==> config.mk <==
export PLATFORM = ihp-sg13g2
export DESIGN_NAME = pc_gen
export DESIGN_NICKNAME = d
export VERILOG_FILES = /design/src/rtl/pc_gen.sv
export SDC_FILE = /design/constraint.sdc
export NUM_CORES = 1
export LEC_CHECK = 0
export BUFFER_PORTS_ARGS = -buffer_cell sg13g2_buf_1
export CAP_MARGIN = 20
export CORE_MARGIN = 18
export CORE_UTILIZATION = 40
export DETAILED_ROUTE_END_ITERATION = 10
export PLACE_DENSITY = 0.68
export SYNTH_ARGS = -nofsm -noshare
export SYNTH_HDL_FRONTEND = slang
export SYNTH_SLANG_ARGS = --single-unit
==> constraint.sdc <==
create_clock -name clk -period 2.2 [get_ports clk]
set_clock_uncertainty 0.05 [all_clocks]
set_input_delay 0.44 -clock clk [delete_from_list [all_inputs] [get_ports clk]]
set_output_delay 0.44 -clock clk [all_outputs]
set_load 0.05 [all_outputs]
==> src/rtl/pc_gen.sv <==
// Fetch PC generator: next-PC selection (trap, EX redirect, RAS return,
// sequential) plus a small circular return-address stack.
module pc_gen #(
    parameter int unsigned     XLEN         = 32,
    parameter logic [XLEN-1:0] RESET_VECTOR = '0,
    parameter logic [XLEN-1:0] TRAP_VECTOR  = XLEN'(32'h0000_0100),
    parameter int unsigned     RAS_DEPTH    = 4
) (
    input  logic            clk,
    input  logic            rst,
    input  logic            pc_write_enable,
    input  logic            trap_valid,
    input  logic            ex_redirect_valid,
    input  logic [XLEN-1:0] ex_redirect_target,
    input  logic            id_call,
    input  logic [XLEN-1:0] id_link_addr,
    input  logic            id_ret,
    output logic [XLEN-1:0] pc_out,
    output logic            flush_out,
    output logic            misaligned_out,
    output logic            ras_empty
);

    localparam int unsigned PW = (RAS_DEPTH > 1) ? $clog2(RAS_DEPTH) : 1;
    localparam int unsigned CW = PW + 1;

    logic [XLEN-1:0] ras_mem [RAS_DEPTH];
    logic [PW-1:0]   ras_top;
    logic [CW-1:0]   ras_count;

    logic            ras_ok;
    logic            do_push;
    logic            do_pop;
    logic [XLEN-1:0] pc_next;
    logic            flush_next;
    logic            misaligned_next;

    // Next-PC priority mux and RAS push/pop qualification
    always_comb begin
        ras_ok          = pc_write_enable && !trap_valid && !ex_redirect_valid;
        do_pop          = ras_ok && id_ret && (ras_count != '0);
        do_push         = ras_ok && id_call;
        pc_next         = pc_out;
        flush_next      = 1'b0;
        misaligned_next = 1'b0;
        if (trap_valid) begin
            pc_next    = TRAP_VECTOR;
            flush_next = 1'b1;
        end else if (ex_redirect_valid) begin
            flush_next = 1'b1;
            if (ex_redirect_target[1:0] != 2'b00) begin
                pc_next         = TRAP_VECTOR;
                misaligned_next = 1'b1;
            end else begin
                pc_next = ex_redirect_target;
            end
        end else if (do_pop) begin
            pc_next    = ras_mem[ras_top];
            flush_next = 1'b1;
        end else if (pc_write_enable) begin
            pc_next = pc_out + XLEN'(4);
        end
    end

    // PC and status pulse registers
    always_ff @(posedge clk) begin
        if (rst) begin
            pc_out         <= RESET_VECTOR;
            flush_out      <= 1'b0;
            misaligned_out <= 1'b0;
        end else begin
            pc_out         <= pc_next;
            flush_out      <= flush_next;
            misaligned_out <= misaligned_next;
        end
    end

    // RAS pointer and occupancy; a push on a full stack overwrites the oldest
    // entry because the top pointer simply wraps around the array
    always_ff @(posedge clk) begin
        if (rst) begin
            ras_top   <= '0;
            ras_count <= '0;
        end else if (do_push && do_pop) begin
            ras_top   <= ras_top;
            ras_count <= ras_count;
        end else if (do_push) begin
            ras_top <= ras_top + PW'(1);
            if (ras_count != CW'(RAS_DEPTH)) begin
                ras_count <= ras_count + CW'(1);
            end
        end else if (do_pop) begin
            ras_top   <= ras_top - PW'(1);
            ras_count <= ras_count - CW'(1);
        end
    end

    // RAS storage; a simultaneous call/return replaces the top in place
    always_ff @(posedge clk) begin
        if (!rst && do_push) begin
            if (do_pop) begin
                ras_mem[ras_top] <= id_link_addr;
            end else begin
                ras_mem[ras_top + PW'(1)] <= id_link_addr;
            end
        end
    end

    assign ras_empty = (ras_count == '0);

endmodule

==> results of run 1 <==
-- per-layer routing --
metal	up-vias	routed length [um]	global-route usage, %
Metal3	125	15400	13.44
Metal5	-	0	0
Metal4	0	1023	0.2536
Metal1	3351	-	-
Metal2	2942	15840	18.23
-- registers in the layout, summed over array words and instances (netlist names), named ones only --
signal / flops
ras_count: 3
flush_out: 1
ras_top: 2
ras_mem: 128
misaligned_out: 1
pc_out: 32
-- final timing paths --
path | slack, ns | depth (start not counted) | to | start
worst max-delay path | 0.45 | 6 | pc_out[24] | pc_out[8]
worst min-delay path | 0.17 | 3 | pc_out[5] | ex_redirect_target[5]
worst max register to register | 0.45 | 6 | pc_out[24] | pc_out[8]
worst min register to register | 0.26 | 1 | ras_mem[2][23] | ras_mem[2][23]
-- logic make-up (layout without fill, tap and decap cells) --
group	count (synthesis)	count (layout)	synth area share, %
AND/OR/NAND/NOR	172	172	10.33
XOR/XNOR	19	19	1.745
flip-flops	169	169	52.38
buffers and inverters	90	259	4.855
other	1	169	0.04591
AO/OA/AOI/OAI	114	114	7.436
multiplexers	167	167	23.21
-- report_power, final --
| group | switching, W | internal (W) |
|---|---|---|
| Clock | 0.00104 | 0.00217 |
| Combinational | 0.000217 | 0.000200 |
| Sequential | 0.0000848 | 0.00444 |
-- per-stage QoR --
stage	setup WS, ns	total power [W]	hold slack (ns)	area [sq um]	std cells
5_1_grt	0.2889	0.008382	0.1563	19280	1069
4_1_cts	0.4385	0.008177	0.1528	19280	1069
3_5_place_dp	0.1611	0.004976	0.2594	17730	1011
3_3_place_gp	0.1769	0.004967	0.2582	17730	1011
2_1_floorplan	0.5260	0.004831	0.2485	17030	900
6_report	0.4511	0.008154	0.1745	19280	1069
-- worst max-delay path: cells and delay by family (launching register included) --
family                 cells  cell delay [ns]
AND/OR/NAND/NOR            4             0.92
buffers and inverters      1             0.22
flip-flops                 1             0.27
AO/OA/AOI/OAI              1             0.17
-- layout make-up --
cell class | instances | area (sq um)
inverter | 25 | 137.9
fill | 2165 | 19680
timing repair buffer | 176 | 1334
clock buffer | 49 | 1504
tie | 169 | 1227
multi-input combinational | 472 | 6753
clock inverter | 9 | 48.99
sequential | 169 | 8279
-- placed cells by master (no fill, tap or decap), drive strengths merged, types with 19 or more instances in the layout --
cell / n
a221oi: 19
nor2: 24
o21ai: 51
nand3: 26
mux2: 135
dfrbpq: 169
buf: 225
inv: 34
tiehi: 169
mux4: 32
a21oi: 30
nand2: 37
==> flow_metrics.tcl, run 1 <==
set metrics [dict create \
    critical_path.slowest_cell "nor4_2" \
    grt_pass1_wl_mm 49.46 \
    drv_fanout 1 \
    ys_types 34 \
    rsz0062_at_grt "no" \
    start_util_pct 40.57 \
    leakagePower_nw 1342 \
    synthesis.area_sq_um 15810 \
    die_h_um 234.8 \
    portBuffers 105 \
    final_util_pct 49.49 \
    synth_cells 732 \
    criticalPathCategory "flop to flop" \
    synth_seq_cells 169 \
    cts.sinks 169 \
    cts_resized 0 \
    hold_class "primary input to flop" \
    critical_path.cell_chain "nand4_1 -> nor4_2 -> buf_1 -> nand3_1 -> a221oi_1 -> or2_1" \
    tightest_slew_ns 0.4243 \
    cap_violations 0 \
    grt_usage_pct 7.860 \
    synthTopCellsByCount "169 x dfrbpq_1, 135 x mux2_1, 51 x o21ai_1" \
    start_kind "flop" \
    netlist.area_leader.share_pct 52.38 \
    drc 0 \
    path_clk_slew_ns 0.03 \
    htree_levels 5 \
    drt_iter0_markers 325 \
    cts_made_buffers 49 \
    die-area_sq_um 55130 \
    cts_hold_buf 0 \
    slew_headroom_pct 83.08 \
    cpPeakStageDelay_ns 0.40 \
    max_freq_mhz 571.8 \
    synth_flop_cell "dfrbpq_1" \
    cp-end-kind "flop" \
    yosysMostFrequentCell "dfrbpq_1" \
    vias 6418 \
    drt_pass1_iterations 4 \
    wl_mm 32.26 \
    yosys.area.top_type "dfrbpq_1" \
    grt_overflow 0 \
    core_sq_um 38970 \
    final_nets 1133 \
    fin_crit_ns 1.749 \
    clk_root_buffer_cell "buf_8" \
    outcome "complete, but fails checks" \
    hpwl_mm 25.25 \
    via_per_inst 6.004 \
    crit_required_ns 2.41 \
    yosys-top-cells-area "dfrbpq_1 52%, mux2_1 15%, mux4_1 7.7%" \
    gp_congestion 0.4806 \
    cts_tree "built" \
    num_antenna_cells 0 \
    clockBufferDepth 3 \
    nWellTaps 0 \
    grt_max_degree 17 \
    vdd_ir_drop_max_uv 5519 \
    area_growth_pct 21.99 \
    violations "fanout limit" \
    rows 52 \
    cp.arrival_ns 1.96 \
    insertion_delay_ns 0.38 \
    timing.final.hold_violations 0 \
    cts_setup_buffers 0 \
    ios 106 \
    antenna_found_initial 0 \
    first_global_vias 6924 \
    syn_avg_cell_area_sq_um 21.59 \
    ys_seq_area_share_pct 52.38 \
    slew_viol_final 0 \
    finalCritPeriodShare_pct 79.50 \
    power_density_nw_per_um2 422.9 \
    dieWidth_um 234.8 \
    setup_viol 0 \
    cp_max_fo 7 \
    drive_gt1_share_pct 6.642 \
    ant_nets 0 \
    ys_warn_count 1 \
    tns_ns 0 \
    wl_per_cell_um 30.18 \
]
(Power assumes the default switching activity.)
==> run 2: changes to the inputs <==
--- a/config.mk
+++ b/config.mk
@@ -5,12 +5,13 @@
 export SDC_FILE = /design/constraint.sdc
 export NUM_CORES = 1
 export LEC_CHECK = 0
+export ABC_AREA = 1
 export BUFFER_PORTS_ARGS = -buffer_cell sg13g2_buf_1
 export CAP_MARGIN = 20
 export CORE_MARGIN = 18
 export CORE_UTILIZATION = 40
 export DETAILED_ROUTE_END_ITERATION = 10
-export PLACE_DENSITY = 0.68
+export PLACE_DENSITY = 0.71
 export SYNTH_ARGS = -nofsm -noshare
 export SYNTH_HDL_FRONTEND = slang
 export SYNTH_SLANG_ARGS = --single-unit
==> constraint.sdc (replaced) <==
create_clock -name clk -period 1.4 [get_ports clk]
set_clock_uncertainty 0.05 [all_clocks]
set_input_delay 0.28 -clock clk [delete_from_list [all_inputs] [get_ports clk]]
set_output_delay 0.28 -clock clk [all_outputs]
set_load 0.05 [all_outputs]
==> run 2 against run 1 <==
  * The run ends with fanout limit, setup timing unresolved
  * Final area is 14% higher
  * Synthesized cell count is 36% higher
  * Worst setup slack worse by 1.3 ns
==> flow_metrics.tcl, run 2 <==
set metrics [dict create \
    criticalPathCategory "flop to flop" \
    drt_iter0_markers 384 \
    path_clk_slew_ns 0.03 \
    max_freq_mhz 435.9 \
    critical_path.cell_chain "inv_1 -> nor3_2 -> nand4_1 -> nor3_2 -> nand4_1 -> buf_2 -> buf_2 -> nor2_2 -> nand3_1 -> nor2_2 -> nand3_1 -> nor3_2 -> nand4_1 -> nor3_2 -> nand2_2 -> xor2_1 -> nor2_1 -> o21ai_1 -> a21oi_1" \
    ios 106 \
    ys_types 32 \
    timing.final.hold_violations 0 \
    slew_headroom_pct 90.35 \
    grt_pass1_wl_mm 54.64 \
    timing.hold.ws_ns 0.08610 \
    cp.arrival_ns 2.49 \
    tightest_slew_ns 0.2420 \
    final_common_cell "buf_1" \
    yosysMostFrequentCell "o21ai_1" \
    vias 8374 \
    start_kind "flop" \
    fin_crit_ns 2.294 \
    wl_metal2_mm 18.87 \
    clockBufferDepth 3 \
    nWellTaps 0 \
    grt_usage_pct 8.467 \
    critical_path.slowest_cell "dfrbpq_2" \
    drc 0 \
    largest_reg_flops 128 \
    synthTopCellsByCount "198 x o21ai_1, 169 x dfrbpq_1, 167 x nand2_1" \
    gp_congestion 0.4770 \
    dpl_cell_area_sq_um 19050 \
    die-area_sq_um 54320 \
    synthesis.area_sq_um 15530 \
    netlist.area_leader.share_pct 53.29 \
    insertion_delay_ns 0.37 \
    final_cell_mix "239 x buf_1, 198 x o21ai_1, 169 x tiehi" \
    cp_max_fo 3 \
    synth_seq_cells 169 \
    largest_register "ras_mem" \
    setup_viol 21 \
    reg2reg_slack_ns -0.89 \
    via_per_inst 5.594 \
    vdd_ir_drop_max_uv 15890 \
    start_util_pct 40.95 \
    synth_cells 998 \
    ys_seq_area_share_pct 53.29 \
    cts_made_buffers 49 \
    holdPathEnd "ras_mem[1][20]" \
    ys_warn_count 1 \
    portBuffers 105 \
    antenna_found_initial 0 \
    fin_area_sq_um 22010 \
    dp_slack_ns -0.8656 \
    holdCritStartpoint "id_link_addr[20]" \
    grt_overflow 0 \
    slew_viol_final 0 \
    yosys.area.top_type "dfrbpq_1" \
    hpwl_mm 27.16 \
    ff2ff_path_depth 19 \
    drt_pass1_iterations 4 \
    first_global_vias 8434 \
    highest_layer "Metal5" \
    crit_required_ns 1.60 \
    metal3WireLength_mm 16.19 \
    cp-end-kind "flop" \
    clk_root_buffer_cell "buf_8" \
    num_antenna_cells 0 \
    tns_ns -10.41 \
    r2r_end "pc_out[28]" \
    yosys-top-cells-area "dfrbpq_1 53%, o21ai_1 12%, nand2_1 7.8%" \
    wl_per_cell_um 24.12 \
    cp_common_cell "nor3_2" \
    ant_nets 0 \
    cts.sinks 169 \
    cpPeakStageDelay_ns 0.18 \
    synth_flop_cell "dfrbpq_1" \
    critPathBufInv 3 \
    die_h_um 233.1 \
    finalCritPeriodShare_pct 163.9 \
    cts_tree "built" \
    rsz0062_at_grt "yes" \
    rows 51 \
    core_sq_um 37940 \
    drive_gt1_share_pct 15.23 \
    timing.rr.start "pc_out[5]" \
    cap_violations 0 \
    drv_fanout 1 \
    leakagePower_nw 1155 \
    power_density_nw_per_um2 596.0 \
    area_growth_pct 41.67 \
    holdPathStages 3 \
    grt_max_degree 17 \
    hold_class "primary input to flop" \
    violations "fanout limit, setup timing" \
    outcome "complete, but fails checks" \
    htree_levels 5 \
    final_nets 1560 \
    wl_mm 36.11 \
    layout_setup_ws_ns -0.8939 \
    wl_metal4_mm 1.025 \
    reg_top3 "ras_mem x128, pc_out x32, ras_count x3" \
    syn_avg_cell_area_sq_um 15.57 \
    critical_path.top_delay_family "simple AND/OR/NAND/NOR gates" \
    dieWidth_um 233.1 \
]
## run 2: cell types whose count changed after synthesis, moves of 19 or more
cell	before	now
o21ai_1	51	198
nand2_1	37	167
mux2_1	135	10
a21oi_1	30	120
inv_1	24	93
buf_1	34	67
mux4_1	32	0
a21o_1	7	27
buf_2	19	0
## run 2: cell type report
cell class              instances  area, sq um
flip-flops and latches        169         8294
repair buffers                344         4091
fillers                      1970        15930
clock inverters                 9        48.99
inverters                      97        558.8
tie cells                     169         1227
clock buffers                  50         1511
multi-input cells             659         6278
## run 2: power by group
group / total [W] / switching, W / internal (W)
Sequential: 0.00715 / 0.000132 / 0.00702
Clock: 0.00505 / 0.00163 / 0.00342
Combinational: 0.000921 / 0.000562 / 0.000359
Total: 0.0131 / 0.00232 / 0.0108
## run 2: worst max path at each step
| stage | startpoint | endpoint | slack (ns) | cells after the start |
|---|---|---|---|---|
| finish | pc_out[5] | pc_out[28] | -0.89 | 19 |
| global route | pc_out[4] | pc_out[31] | -1.10 | 21 |
| CTS | pc_out[4] | pc_out[31] | -0.84 | 20 |
| detailed placement | pc_out[4] | pc_out[30] | -0.87 | 17 |
| global placement | pc_out[5] | pc_out[30] | -0.75 | 17 |
| floorplan | pc_out[3] | pc_out[31] | -1.02 | 18 |
## run 2: per-stage QoR
stage          total power [W]  utilization [%]  instances
4_1_cts                0.01308            54.88       1477
3_3_place_gp          0.008019            50.22       1401
6_report               0.01312            58.01       1497
3_5_place_dp          0.008048            50.22       1401
2_1_floorplan         0.007740                -       1166
5_1_grt                0.01351            58.01       1497
## run 2: logic make-up after synthesis
family / after synthesis / share of synthesized area, %
buffers and inverters: 169 / 7.300
XOR/XNOR: 10 / 0.9344
AO/OA/AOI/OAI: 377 / 23.58
flip-flops: 169 / 53.29
multiplexers: 10 / 1.168
AND/OR/NAND/NOR: 262 / 13.68
other: 1 / 0.04672
## run 2: routing by layer
metal / vias up / GRT usage (%)
Metal3: 193 / 14.10
Metal2: 3824 / 20.37
Metal5: - / 0
Metal4: 4 / 0.04808
Metal1: 4353 / -
## run 2: worst min-delay path: stages
cell and delay (ns):
buf_1 0.05, inv_1 0.07, o21ai_1 0.07
## run 2: timing repair
action | 4_1_cts | 5_1_grt
resized for setup | 21 | 109
hold buffers | 0 | 0
setup buffers | 20 | 27
pin swaps | 17 | 35
setup endpoints to repair | 29 | 138
==> run 3: changes to the inputs <==
--- a/config.mk
+++ b/config.mk
@@ -12,6 +12,7 @@
 export CORE_UTILIZATION = 40
 export DETAILED_ROUTE_END_ITERATION = 10
 export PLACE_DENSITY = 0.71
+export RECOVER_POWER = 25
 export SYNTH_ARGS = -nofsm -noshare
 export SYNTH_HDL_FRONTEND = slang
 export SYNTH_SLANG_ARGS = --single-unit
==> run 3 against run 2 <==
  * The flow still finishes with violations (fanout limit, setup timing)
  * Sequential power hardly changed
  * Sequential cell count stayed put
  * Largest cell class unchanged
  * Critical path depth stayed put
  * Sequential share of layout area hardly changed
  * Hold slack hardly changed
  * Core utilization hardly changed
  * Critical path type unchanged
  * Maximum frequency hardly changed
  * Count of clock-buffer cells in the layout stayed put
==> flow_metrics.tcl, run 3 (synthesized netlist as in run 2, its figures left out) <==
set metrics [dict create \
    outcome "complete, but fails checks" \
    violations "fanout limit, setup timing" \
    clockBufferDepth 3 \
    area_growth_pct 41.64 \
    final_nets 1560 \
    core_sq_um 37940 \
    crit_required_ns 1.60 \
    wl_mm 36.10 \
    reg2reg_slack_ns -0.89 \
    setup_viol 35 \
    critical_path.top_delay_family "simple AND/OR/NAND/NOR gates" \
    gp_congestion 0.4770 \
    htree_levels 5 \
    portBuffers 105 \
    ios 106 \
    grt_usage_pct 8.467 \
    metal3WireLength_mm 16.19 \
    critical_path.cell_chain "inv_1 -> nor3_2 -> nand4_1 -> nor3_2 -> nand4_1 -> buf_2 -> buf_2 -> nor2_2 -> nand3_1 -> nor2_2 -> nand3_1 -> nor3_2 -> nand4_1 -> nor3_2 -> nand2_2 -> xor2_1 -> nor2_1 -> o21ai_1 -> a21oi_1" \
    grt_pass1_wl_mm 54.64 \
    antenna_found_initial 0 \
    tightest_slew_ns 0.2407 \
    wl_metal4_mm 1.023 \
    fillerInstances 1971 \
    cts_tree "built" \
    finalCritPeriodShare_pct 163.9 \
    highest_layer "Metal5" \
    hpwl_mm 27.16 \
    multi_input_area_sq_um 6274 \
    slew_headroom_pct 90.40 \
    layout_setup_ws_ns -0.8942 \
    cts_made_buffers 49 \
    grt_max_degree 17 \
    vias 8378 \
    start_kind "flop" \
    cp-end-kind "flop" \
    clock_power_share_pct 38.5 \
    first_global_vias 8434 \
    nWellTaps 0 \
    cts_hold_buf 0 \
    wl_per_cell_um 24.12 \
    cap_violations 0 \
    dieWidth_um 233.1 \
    max_freq_mhz 435.9 \
    clk_root_buffer_cell "buf_8" \
    power_density_nw_per_um2 596.1 \
    slew_viol_final 0 \
    start_util_pct 40.95 \
    cpPeakStageDelay_ns 0.18 \
    drive_gt1_share_pct 15.10 \
    criticalPathCategory "flop to flop" \
    via_per_inst 5.597 \
    totalPowerFinal_w 0.01312 \
    path_clk_slew_ns 0.03 \
    reg_top3 "ras_mem x128, pc_out x32, ras_count x3" \
    p_seq_share_pct 54.5 \
    p_switching_w 0.002323 \
    leakagePower_nw 1155 \
    critical_path.slowest_cell "dfrbpq_2" \
    fin_area_sq_um 22000 \
    timing.final.hold_violations 0 \
    largest_reg_flops 128 \
    internal_power_w 0.01079 \
    drc 0 \
    cts.sinks 169 \
    grt_overflow 0 \
    p_comb_share_pct 7.0 \
    fin_crit_ns 2.294 \
    wl_metal2_mm 18.86 \
    hold_class "primary input to flop" \
    cp_common_cell "nor3_2" \
    cp_max_fo 3 \
    critPathBufInv 3 \
    largest_register "ras_mem" \
    final_common_cell "buf_1" \
    regArea_sq_um 8292 \
    rsz0062_at_grt "yes" \
    dpl_cell_area_sq_um 19050 \
    rows 51 \
    num_antenna_cells 0 \
    final_cell_mix "239 x buf_1, 198 x o21ai_1, 169 x tiehi" \
    cp.arrival_ns 2.49 \
    drt_iter0_markers 385 \
    die-area_sq_um 54320 \
    drt_pass1_iterations 4 \
    ant_nets 0 \
    swShare_pct 17.71 \
    die_h_um 233.1 \
    drv_fanout 1 \
    vdd_ir_drop_max_uv 15890 \
    insertion_delay_ns 0.37 \
    tns_ns -10.54 \
]
==> run 3: changes by cell type in the layout (fill, tap and decap cells not counted) <==
cell and change:
dfrbpq_1 +1, dfrbpq_2 -1, nor2b_1 +1, nor2b_2 -1
==> run 3: final timing paths <==
path               startpoint              to  cells past startpoint
min          id_link_addr[20]  ras_mem[1][20]                      3
min reg2reg    ras_mem[3][29]  ras_mem[3][29]                      2
max                 pc_out[5]      pc_out[28]                     19
max reg2reg         pc_out[5]      pc_out[28]                     19
==> run 3: worst register-to-register path, stage by stage, from the launching register on <==
cell and delay [ns]:
dfrbpq_2 0.18, inv_1 0.05, nor3_2 0.10, nand4_1 0.16, nor3_2 0.12, nand4_1 0.10
buf_2 0.12, buf_2 0.08, nor2_2 0.06, nand3_1 0.11, nor2_2 0.07, nand3_1 0.11
nor3_2 0.11, nand4_1 0.16, nor3_2 0.16, nand2_2 0.09, xor2_1 0.10, nor2_1 0.08
o21ai_1 0.08, a21oi_1 0.07
==> run 3: through the flow <==
step	setup WS [ns]	instances	util [%]	hold slack (ns)
4_1_cts	-0.8392	1477	54.88	0.04844
3_3_place_gp	-0.7507	1401	50.22	0.2256
5_1_grt	-1.101	1497	58.00	0.05838
2_1_floorplan	-1.016	1166	-	0.2143
3_5_place_dp	-0.8656	1401	50.22	0.2285
6_report	-0.8942	1497	58.00	0.08610
==> run 3: power groups by stage <==
stage	registers, W	clock network, W	logic, W
finish	0.00715	0.00505	0.000920
global route	0.00717	0.00531	0.00103
CTS	0.00714	0.00507	0.000869
detailed placement	0.00719	0	0.000853
global placement	0.00719	0	0.000833
floorplan	0.00721	0	0.000526
==> run 3: what timing repair did <==
action,in CTS,in global routing
setup endpoints to repair,29,138
hold endpoints to repair,0,0
resized for setup,21,109
setup buffers,20,27
pin swaps,17,35
==> run 3: cell type report <==
| cell class | instances | share of cell area (%) |
|---|---|---|
| Clock buffer | 50 | 6.869 |
| Sequential cell | 169 | 37.68 |
| Clock inverter | 9 | 0.2226 |
| Inverter | 97 | 2.540 |
| Multi-Input combinational cell | 659 | 28.51 |
| Tie cell | 169 | 5.574 |
| Timing Repair Buffer | 344 | 18.59 |
==> run 3: routing by layer <==
| layer | track usage, % | vias up |
|---|---|---|
| Metal1 | - | 4354 |
| Metal3 | 14.10 | 193 |
| Metal2 | 20.37 | 3827 |
| Metal5 | 0 | - |
| Metal4 | 0.04808 | 4 |
